===== config.mk =====
export PLATFORM = asap7
export DESIGN_NAME = tile_scan_ctrl
export DESIGN_NICKNAME = d
export VERILOG_FILES = /design/src/rtl/tile_pkg.sv /design/src/rtl/tile_axis_counter.sv /design/src/rtl/tile_scan_ctrl.sv
export SDC_FILE = /design/constraint.sdc
export NUM_CORES = 1
export LEC_CHECK = 0
export BUFFER_PORTS_ARGS = -buffer_cell BUFx2_ASAP7_75t_R
export CAP_MARGIN = 20
export CORE_AREA = 1 1 14.5 18
export CORNER = WC
export CTS_CLUSTER_SIZE = 16
export DETAILED_ROUTE_END_ITERATION = 8
export DIE_AREA = 0 0 15.5 19
export GPL_TIMING_DRIVEN = 0
export PLACE_DENSITY = 0.76
export RECOVER_POWER = 50
export SYNTH_ARGS = -nofsm -noshare
export SYNTH_HDL_FRONTEND = slang
export SYNTH_SLANG_ARGS = --single-unit

===== constraint.sdc =====
# times in ps, capacitances in fF
create_clock -name clk -period 555 [get_ports clk]
set_input_delay 27.75 -clock clk [delete_from_list [all_inputs] [get_ports clk]]
set_output_delay 27.75 -clock clk [all_outputs]
set_load 1 [all_outputs]

===== src/rtl/tile_pkg.sv =====
// Shared geometry constants, lock-state encoding and tile indexing for the
// 2048 tile raster scanner.
package tile_pkg;

    localparam int TILE_PX  = 120;
    localparam int GRID     = 4;
    localparam int BOARD_PX = TILE_PX * GRID;
    localparam int H_TOTAL  = 800;
    localparam int V_TOTAL  = 525;

    typedef enum logic {
        UNLOCKED = 1'b0,
        LOCKED   = 1'b1
    } lock_state_e;

    // Tile k = row*4 + col; with GRID=4 this is a plain concatenation.
    function automatic logic [3:0] tile_index(input logic [1:0] trow,
                                              input logic [1:0] tcol);
        return {trow, tcol};
    endfunction

endpackage


===== src/rtl/tile_axis_counter.sv =====
// One raster axis: tracks the pixel offset inside a tile and the tile number,
// restarting at coordinate 0 and freezing once the coordinate leaves the board.
module tile_axis_counter
    import tile_pkg::*;
(
    input  logic       clk,
    input  logic       rst_n,
    input  logic       step,
    input  logic [9:0] coord,
    output logic [6:0] lidx,
    output logic [1:0] tidx
);

    always_ff @(posedge clk) begin
        if (!rst_n) begin
            lidx <= '0;
            tidx <= '0;
        end else if (step) begin
            if (coord == '0) begin
                lidx <= '0;
                tidx <= '0;
            end else if (coord >= 10'(BOARD_PX)) begin
                lidx <= lidx;
                tidx <= tidx;
            end else if (lidx == 7'(TILE_PX - 1)) begin
                lidx <= '0;
                tidx <= tidx + 2'd1;
            end else begin
                lidx <= lidx + 7'd1;
            end
        end
    end

endmodule


===== src/rtl/tile_scan_ctrl.sv =====
// Counter-based pixel-to-tile decoder with raster lock tracking and a
// vblank-gated displayed-board register, two-cycle fixed latency.
module tile_scan_ctrl
    import tile_pkg::*;
(
    input  logic        clk,
    input  logic        rst_n,
    input  logic        pix_en,
    input  logic [9:0]  col_addr,
    input  logic [8:0]  row_addr,
    input  logic        upd_req,
    input  logic [63:0] upd_board,
    output logic        upd_ack,
    output logic        out_valid,
    output logic [5:0]  area,
    output logic [13:0] addr,
    output logic [3:0]  tile_val,
    output logic        locked,
    output logic        sync_err
);

    lock_state_e state, state_nxt;
    logic        disc, vld_nxt, col_jump, row_jump;
    logic [9:0]  prev_col;
    logic [8:0]  prev_row;
    logic        vblank;
    logic [63:0] disp_board;

    logic        vld_p1, in_board_p1;
    logic [6:0]  lcol_p1, lrow_p1;
    logic [1:0]  tcol_p1, trow_p1;
    logic [3:0]  tidx_p1;

    logic        vld_p2;
    logic [5:0]  area_p2;
    logic [13:0] addr_p2;
    logic [3:0]  tile_val_p2;

    assign col_jump = (col_addr != '0) && (col_addr != prev_col + 10'd1);
    assign row_jump = (row_addr != prev_row) && (row_addr != '0) &&
                      ({1'b0, row_addr} != {1'b0, prev_row} + 10'd1);

    always_comb begin
        state_nxt = state;
        disc      = 1'b0;
        vld_nxt   = 1'b0;
        if (pix_en) begin
            case (state)
                UNLOCKED: begin
                    if (col_addr == '0 && row_addr == '0) begin
                        state_nxt = LOCKED;
                        vld_nxt   = 1'b1;
                    end
                end
                LOCKED: begin
                    if (col_jump || row_jump) begin
                        disc      = 1'b1;
                        state_nxt = UNLOCKED;
                    end else begin
                        vld_nxt = 1'b1;
                    end
                end
                default: state_nxt = UNLOCKED;
            endcase
        end
    end

    always_ff @(posedge clk) begin
        if (!rst_n) begin
            state    <= UNLOCKED;
            sync_err <= 1'b0;
            prev_col <= '0;
            prev_row <= '0;
            vblank   <= 1'b0;
        end else begin
            state    <= state_nxt;
            sync_err <= sync_err | disc;
            if (pix_en) begin
                prev_col <= col_addr;
                prev_row <= row_addr;
                vblank   <= (row_addr >= 9'(BOARD_PX));
            end
        end
    end

    // A held request re-arms every cycle, so each vblank cycle with req high loads the board.
    always_ff @(posedge clk) begin
        if (!rst_n) begin
            upd_ack    <= 1'b0;
            disp_board <= '0;
        end else begin
            upd_ack <= upd_req & vblank;
            if (upd_req && vblank) disp_board <= upd_board;
        end
    end

    // ---- stage 1: axis counters and board membership ----
    tile_axis_counter u_xcnt (
        .clk   (clk),
        .rst_n (rst_n),
        .step  (pix_en),
        .coord (col_addr),
        .lidx  (lcol_p1),
        .tidx  (tcol_p1)
    );

    tile_axis_counter u_ycnt (
        .clk   (clk),
        .rst_n (rst_n),
        .step  (pix_en && col_addr == '0),
        .coord ({1'b0, row_addr}),
        .lidx  (lrow_p1),
        .tidx  (trow_p1)
    );

    always_ff @(posedge clk) begin
        if (!rst_n) begin
            vld_p1      <= 1'b0;
            in_board_p1 <= 1'b0;
        end else begin
            vld_p1 <= vld_nxt;
            if (pix_en)
                in_board_p1 <= (col_addr < 10'(BOARD_PX)) && (row_addr < 9'(BOARD_PX));
        end
    end

    assign tidx_p1 = tile_index(trow_p1, tcol_p1);

    // ---- stage 2: area, tile-local address and displayed value ----
    always_ff @(posedge clk) begin
        if (!rst_n) begin
            vld_p2      <= 1'b0;
            area_p2     <= '0;
            addr_p2     <= '0;
            tile_val_p2 <= '0;
        end else begin
            vld_p2 <= vld_p1;
            if (vld_p1) begin
                if (in_board_p1) begin
                    area_p2     <= {2'b00, tidx_p1} + 6'd1;
                    addr_p2     <= ({7'b0, lrow_p1} << 7) - ({7'b0, lrow_p1} << 3) + {7'b0, lcol_p1};
                    tile_val_p2 <= disp_board[{tidx_p1, 2'b00} +: 4];
                end else begin
                    area_p2     <= '0;
                    addr_p2     <= '0;
                    tile_val_p2 <= '0;
                end
            end
        end
    end

    assign out_valid = vld_p2;
    assign area      = area_p2;
    assign addr      = addr_p2;
    assign tile_val  = tile_val_p2;
    assign locked    = (state == LOCKED);

endmodule


==> After elaboration in Yosys (flattened, before gate mapping) <==
Index checks and enable logic that the tools add are counted.
{ "word_totals": {"register_bits": 132, "inputBits": 87, "word_cells": 83} }
{ "op_classes": {"addsub": 9, "order_cmp": 5, "n_eq_ne": 7, "n_shift": 1, "muxes": 21, "bitwise_logic": 3, "reduce_logical": 20} }
{ "ops": {"columns": ["cell", "n"], "rows": [
  ["64-bit by 7-bit variable part select with 4-bit output", 1],
  ["7-bit 2-to-1 mux", 6],
  ["10-bit logical NOT", 2],
  ["9-bit >= comparator (second input constant)", 2],
  ["14-bit by 7-bit adder with 14-bit output", 1],
  ["7-bit by 1-bit adder with 7-bit output (second input constant)", 2],
  ["7-bit == test (second input constant)", 2],
  ["14-bit 2-to-1 mux", 1],
  ["14-bit by 10-bit subtractor with 14-bit output", 1],
  ["2-bit 2-to-1 mux", 6],
  ["10-bit by 1-bit adder with 10-bit output (second input constant)", 1],
  ["9-bit by 1-bit adder with 10-bit output (second input constant)", 1],
  ["10-bit by 9-bit >= comparator with 1-bit output (second input constant)", 1],
  ["10-bit by 9-bit less-than comparator with 1-bit output (second input constant)", 1],
  ["10-bit inequality test", 1],
  ["9-bit by 10-bit inequality test with 1-bit output", 1],
  ["10-bit nonzero test", 1],
  ["9-bit logical NOT", 1],
  ["9-bit less-than comparator (second input constant)", 1],
  ["9-bit inequality test", 1],
  ["9-bit nonzero test", 1],
  ["1-bit logical AND", 7],
  ["2-bit AND reduction", 3],
  ["3-bit AND reduction", 2],
  ["13 further kinds", 19]
]} }

==> Logic depth before layout (Yosys ltp) <==
Gate-level depths: netlist of the first run.
{ "logic_depth": {"ltp_word": 8, "mapped_depth": 12, "ltp_nobuf": 11} }

==> Cells and area by module <==
Synthesis of the first run repeated with hierarchy kept, for this count alone.
{ "hier_totals": {"hier_cells": 914, "area_unflattened_um2": 113.097} }
{ "by_module_without_submodules": {"columns": ["module", "n_inst", "cells_each", "area_each_um2", "seq_area_each_um2"], "rows": [
  ["tile_scan_ctrl", 1, 784, 95.893, 32.951],
  ["tile_axis_counter", 2, 65, 8.602, 2.624]
]} }

==> Worst setup path after synthesis of the first run <==
OpenSTA, ideal clock, no wires.
{ "synth_path": {"kind": "register -> register", "from": "reg u_ycnt.lidx[0]", "to": "reg addr_p2[10] (netlist: addr[10])", "setup_ps": 28.8, "t_arrival_ps": 550.7, "required_ps": 526.2, "setup_slack_ps": -24.5, "stages_incl_launch_ff": 13, "synth_period_minus_slack_ps": 579.5, "path_cell_list": "DFFHQNx1 BUFx2 INVx1 AND2x2 FAx1 INVx1 FAx1 OR2x2 AO221x1 AO222x2 NAND2x1 AND3x1 OA31x2"} }
{ "synth_between": {"elab_chain_len": 3} }
{ "synth_lines": {"columns": ["element", "line", "text"], "rows": [
  ["from (decl)", "tile_axis_counter.sv:10", "output logic [6:0] lidx,"],
  ["from (signal assigned)", "tile_axis_counter.sv:23", "lidx <= lidx;"],
  ["from (signal assigned)", "tile_axis_counter.sv:29", "lidx <= lidx + 7'd1;"],
  ["14-bit by 10-bit subtractor with 14-bit output", "tile_scan_ctrl.sv:141", "addr_p2 <= ({7'b0, lrow_p1} << 7) - ({7'b0, lrow_p1} << 3) + {7'b0, lcol_p1};"],
  ["14-bit by 7-bit adder with 14-bit output", "tile_scan_ctrl.sv:141", null],
  ["14-bit 2-to-1 mux", "tile_scan_ctrl.sv:139", "if (in_board_p1) begin"],
  ["to (signal assigned)", "tile_scan_ctrl.sv:141", null],
  ["to (decl)", "tile_scan_ctrl.sv:36", "logic [13:0] addr_p2;"]
]} }
Every way passes these cells.
A chain may end at the register's enable or synchronous reset.

==> Worst setup path in the final report of the first run <==
Same ends and word-level chain as after synthesis.

==> run metrics, run 1 <==
die area=294.5 um2; post-detail-place hpwl=1718 um; # rows=62; Chip Width=15.50 um; GPL Wtd Cong=0.5645; post-route antenna net violation count=0; asr flop ratio synth=0%; # DRC=0; TritonRoute pass-1 iters=4; Layout area overhead=25.44%; Peak Freq=1.853 GHz; setup TNS=0 ps; cts bufs inserted=17; crit end category=register; Seq/Total Area, Yosys=34.48%; Worst EP arrival=643 ps; Pleak=1948 nW; switching share of power=25.13%; pin count of the biggest net entering global routing=17; WL M4=168 um; clock transition at the registers of the reported paths=26 ps; vias in the first global route=7980; fin crit share=97.26%; Routed M3 length=1237 um; Fin. Hold Viols=0; Vias=8603; Clock power frac=45.7%; yosys warns=1; grt total ovfl=0; combinational power share=13.5%; final antenna diode count=0; Setup crit start kind=register; Max clock buf depth=2; Final Slew Violations=0; Int Pwr=0.0004308 W; CTS tree=built; Post-Syn Instances=912; DP Area=122.7 um2; Avg Cell Area, Syn=0.1215 um2; Worst Tran Pin Value=109.0 ps; final instance area=139.0 um2; hold_ws=4.321 ps; Core Area=225.1 um2; crit-path max FO=4; Worst Skew=8.780 ps; htree depth=4; Flop pwr share=40.7%; first-pass GRT wire length=3713 um; Min-Delay Path Class=input pin to register; clock sinks=131; Initial Util=49.22%; Clock Latency Late Sink=127 ps; Max-slew headroom=65.94%; kind of critical path=register to register; Die Ht=19 um; M2 WL=890 um; Pwr Density=4159 nW/um2; max cap viols=0; drt wl/cell=1.832 um; status=completed; minimum clock period=539.8 ps; DR iter-0 viols=224; Synth Net Count=1001; share of cells above drive strength 1=55.19%; #FFs+latches synth=131; GRT Overall Usage=9.704%; setup violators final=0; vias per inst=6.618; Unique masters post-synth=41; fin nets=1252; top layer reached by signal wires=M5; # IOs=115; Mapped Area=110.8 um2; Psw=0.0001452 W; Synth Flop Type=DFFHQNx1; setup repair after global routing missed its margin=no; WL final=2382 um; # port buffers=112; VDD IR max=0.001802 V; WP data required=658 ps; clock root cell=BUFx4
==> critical path, stage by stage (launching register included) <==
cell and delay (ps):
DFFHQNx1 95, INVx3 24, AND2x4 32, FAx1 22, INVx1 36, FAx1 41
AND2x2 47, AO221x1 50, AO222x2 68, NAND2x1 22, AND3x1 41, OA31x2 39
==> power by group through the flow <==
| stage | combinational [W] | sequential, W | clock, W |
|---|---|---|---|
| 3_5_place_dp | 0.0000678 | 0.000243 | 0 |
| 2_1_floorplan | 0.0000522 | 0.000242 | 0 |
| 3_3_place_gp | 0.0000675 | 0.000243 | 0 |
| 5_1_grt | 0.0000820 | 0.000236 | 0.000272 |
| 6_report | 0.0000783 | 0.000235 | 0.000264 |
| 4_1_cts | 0.0000764 | 0.000235 | 0.000265 |
==> placed cells by master, fill, tap and decap left out, types with 5 or more instances in the layout <==
| cell | instances |
|---|---|
| AND5x1 | 5 |
| AO22x1 | 11 |
| OAI21x1 | 11 |
| NAND2x1 | 106 |
| BUFx10 | 16 |
| XOR2x2 | 8 |
| AND4x1 | 6 |
| NOR2x1 | 15 |
| OA21x2 | 20 |
| AND3x1 | 29 |
| DFFHQNx1 | 131 |
| XNOR2x2 | 21 |
| AO21x1 | 43 |
| INVx1 | 84 |
| OR3x1 | 35 |
| AOI21x1 | 5 |
| AOI22x1 | 5 |
| BUFx2 | 383 |
| OR2x2 | 11 |
| OA211x2 | 119 |
| OR4x1 | 19 |
| AND2x2 | 35 |
| OR5x1 | 6 |
==> synth_stat cells (6+ instances only) <==
library cell | number | area share (%)
OA21x2 | 20 | 1.8
OAI21x1 | 11 | 1.2
AND2x2 | 36 | 2.8
BUFx2 | 148 | 9.7
XOR2x2 | 8 | 1.2
AO21x1 | 44 | 3.5
AND3x1 | 29 | 2.3
XNOR2x2 | 21 | 3.0
OR5x1 | 6 | 0.63
OR3x1 | 35 | 2.8
NOR2x1 | 15 | 1.2
NAND2x1 | 106 | 8.4
OR2x2 | 11 | 0.87
DFFHQNx1 | 131 | 34
OR4x1 | 19 | 1.8
INVx1 | 85 | 3.4
AND4x1 | 6 | 0.55
AO22x1 | 11 | 1.3
OA211x2 | 119 | 13
==> layer usage <==
| layer | global-route usage, % | vias to the layer above |
|---|---|---|
| M5 | 3.182 | 0 |
| M3 | 20.86 | 396 |
| M2 | 20.56 | 4579 |
| M6 | 0 | 0 |
| M4 | 2.367 | 79 |
| M7 | 0 | - |
| M1 | - | 3549 |
==> flip-flops by register name, indices dropped and copies added (netlist names), 2 cells and up <==
name / flops
addr: 14
area: 5
disp_board: 64
prev_col: 10
prev_row: 9
tile_val: 4
u_xcnt.lidx: 7
u_xcnt.tidx: 2
u_ycnt.lidx: 7
u_ycnt.tidx: 2
==> final timing paths <==
| check | start | endpoint | slack [ps] | cells past startpoint |
|---|---|---|---|---|
| max | u_ycnt.lidx[0] | addr[10] | 15 | 11 |
| min | upd_board[22] | disp_board[22] | 4 | 4 |
| max reg2reg | u_ycnt.lidx[0] | addr[10] | 15 | 11 |
| min reg2reg | u_xcnt.lidx[0] | u_xcnt.lidx[1] | 102 | 2 |
==> cell type report <==
| cell class | instances | area [um2] |
|---|---|---|
| tie | 1 | 0.04374 |
| buffer | 152 | 11.10 |
| fill | 1123 | 86.12 |
| multi-input combinational | 540 | 57.37 |
| clock inverter | 12 | 3.091 |
| timing repair buffer | 233 | 17.00 |
| inverter | 87 | 3.864 |
| sequential | 131 | 38.20 |
| clock buffer | 20 | 4.680 |
| tap | 124 | 3.616 |
==> metrics by stage <==
stage | setup slack (ps) | total power, W | utilization, % | cells
6_report | 15.22 | 0.0005780 | 61.74 | 1300
5_1_grt | 2.835 | 0.0005899 | 61.74 | 1300
4_1_cts | 0.8946 | 0.0005771 | 61.06 | 1275
3_5_place_dp | -23.52 | 0.0003107 | 54.50 | 1148
3_3_place_gp | -21.55 | 0.0003102 | 54.50 | 1148
2_1_floorplan | 2.360 | 0.0002944 | - | 912
==> what timing repair did <==
item	CTS	global route
resized for setup	2	0
pin swaps	1	1
endpoints found under the hold margin	87	20
hold buffers	90	20
setup endpoints to repair	1	2
setup buffers	5	6
==> cell families after synthesis <==
| group | share of synthesized area (%) |
|---|---|
| other | 0.03948 |
| adders and majority gates | 0.6054 |
| DFF | 34.48 |
| and+or+nand+nor | 22.06 |
| AOI/OAI and AO/OA | 24.55 |
| buffers and inverters | 13.75 |
| xor gates and xnor gates | 4.514 |
Power figures use the tool's default switching activity.
==> run 2: changes to the inputs <==
--- a/config.mk
+++ b/config.mk
@@ -13,7 +13,7 @@
 export DETAILED_ROUTE_END_ITERATION = 8
 export DIE_AREA = 0 0 15.5 19
 export GPL_TIMING_DRIVEN = 0
-export PLACE_DENSITY = 0.76
+export PLACE_DENSITY = 0.73
 export RECOVER_POWER = 50
 export SYNTH_ARGS = -nofsm -noshare
 export SYNTH_HDL_FRONTEND = slang
==> constraint.sdc (replaced) <==
# times in ps, capacitances in fF
create_clock -name clk -period 631 [get_ports clk]
set_input_delay 31.55 -clock clk [delete_from_list [all_inputs] [get_ports clk]]
set_output_delay 31.55 -clock clk [all_outputs]
set_load 1 [all_outputs]
==> run metrics, run 2 (same netlist as run 1, synthesis figures left out) <==
Setup crit start kind=register; Fin. Hold Viols=0; clock root cell=BUFx4; clock transition at the registers of the reported paths=23 ps; first-pass GRT wire length=3743 um; # DRC=0; setup repair after global routing missed its margin=no; setup ws final=31.66 ps; fin crit share=94.98%; Layout area overhead=22.18%; Most flops, register=disp_board; FF+latch area=38.20 um2; Core Area=225.1 um2; CTS tree=built; grt total ovfl=0; GPL Wtd Cong=0.5559; Initial Util=49.22%; WL final=2342 um; die area=294.5 um2; # port buffers=112; post-route antenna net violation count=0; GRT Overall Usage=9.786%; vias in the first global route=7945; htree depth=4; WL M4=175 um; Pwr Density=3591 nW/um2; vias per inst=6.630; Pleak=1893 nW; Die Ht=19 um; max FFs per register=64; max cap viols=0; Max-slew headroom=65.68%; Vias=8427; # IOs=115; DR iter-0 viols=206; Final Slew Violations=0; most common cell after layout, fill and taps aside=BUFx2; fin nets=1223; most frequent cells in the layout=BUFx2, DFFHQNx1, OA211x2; Min-Delay Path Class=input pin to register; VDD IR max=0.001650 V; final antenna diode count=0; Clock Latency Late Sink=126 ps; setup TNS=0 ps; post-detail-place hpwl=1757 um; drt wl/cell=1.843 um; pin count of the biggest net entering global routing=17; share of cells above drive strength 1=53.97%; Routed M3 length=1220 um; minimum clock period=599.3 ps; worst slack at placement=16.02 ps; crit-path max FO=7; hold_ws=7.481 ps; Worst Skew=8.675 ps; Worst Tran Pin Value=109.8 ps; setup violators final=0; clock sinks=131; FILL cells=1211; kind of critical path=register to register; Max clock buf depth=2; Chip Width=15.50 um; # rows=62; reg2reg setup slack=32 ps; Peak Freq=1.669 GHz; area occupied by multi-input gates=57.30 um2; status=completed; cts bufs inserted=17; crit end category=register; M2 WL=869 um; Worst EP arrival=701 ps; TritonRoute pass-1 iters=4; WP data required=733 ps
-- run 2: cell count changes in the layout (fill, tap and decap cells not counted), moves of 2 or more --
cell and delta:
BUFx2 -28, BUFx24 -2, CKINVDCx6p67 -2, BUFx10 +2, INVx5 +4
-- run 2: timing repair --
action,4_1_cts,5_1_grt
hold endpoints to repair,86,5
resized for setup,0,1
setup buffers,0,0
hold buffers,86,5
endpoints found under the setup margin,0,1
-- run 2: worst paths after layout --
kind	from	end	cells past startpoint
setup / recovery	u_ycnt.lidx[0]	addr[10]	12
setup reg to reg	u_ycnt.lidx[0]	addr[10]	12
hold reg to reg	addr[3]	addr[3]	2
hold / removal	pix_en	in_board_p1	5
-- run 2: cell type report --
cell class	count	area share [%]
tie cells	1	0.03232
clock inverters	12	1.594
clock buffers	20	3.113
flip-flops and latches	131	28.22
multi-input cells	540	42.34
plain buffers	153	8.252
well taps	124	2.672
repair buffers	203	10.93
inverters	87	2.844
-- run 2: worst max-delay path: stages, from the launching register on --
cell,delay (ps)
DFFHQNx1,74
BUFx2,50
INVx2,30
AND2x2,38
FAx1,24
INVx1,38
FAx1,49
OR2x2,50
AO221x1,50
AO222x2,71
NAND2x1,21
AND3x1,41
OA31x2,39
-- run 2: per-layer routing --
layer	share of wire (%)	GRT usage [%]
M6	0	0
M2	37	21.05
M4	7.5	2.420
M7	0	0
M3	52	20.90
M5	3.3	3.032
-- run 2: per-stage QoR --
stage                     std cells  total power, W  utilization (%)  cell area, um2
after floorplan                 912       0.0002591                -           110.8
after global placement         1148       0.0002731            54.45           122.6
after detailed placement       1148       0.0002735            54.45           122.6
after CTS                      1266       0.0004877            60.07           135.2
after global routing           1271       0.0004981            60.13           135.3
final                          1271       0.0004860            60.13           135.3
-- run 2: report_power, final --
| part | leakage, nW | internal [W] | switching (W) |
|---|---|---|---|
| clock | 111 | 0.000121 | 0.0000908 |
| sequential | 342 | 0.000202 | 0.00000455 |
| combinational | 1440 | 0.0000388 | 0.0000270 |
| total | 1890 | 0.000362 | 0.000122 |
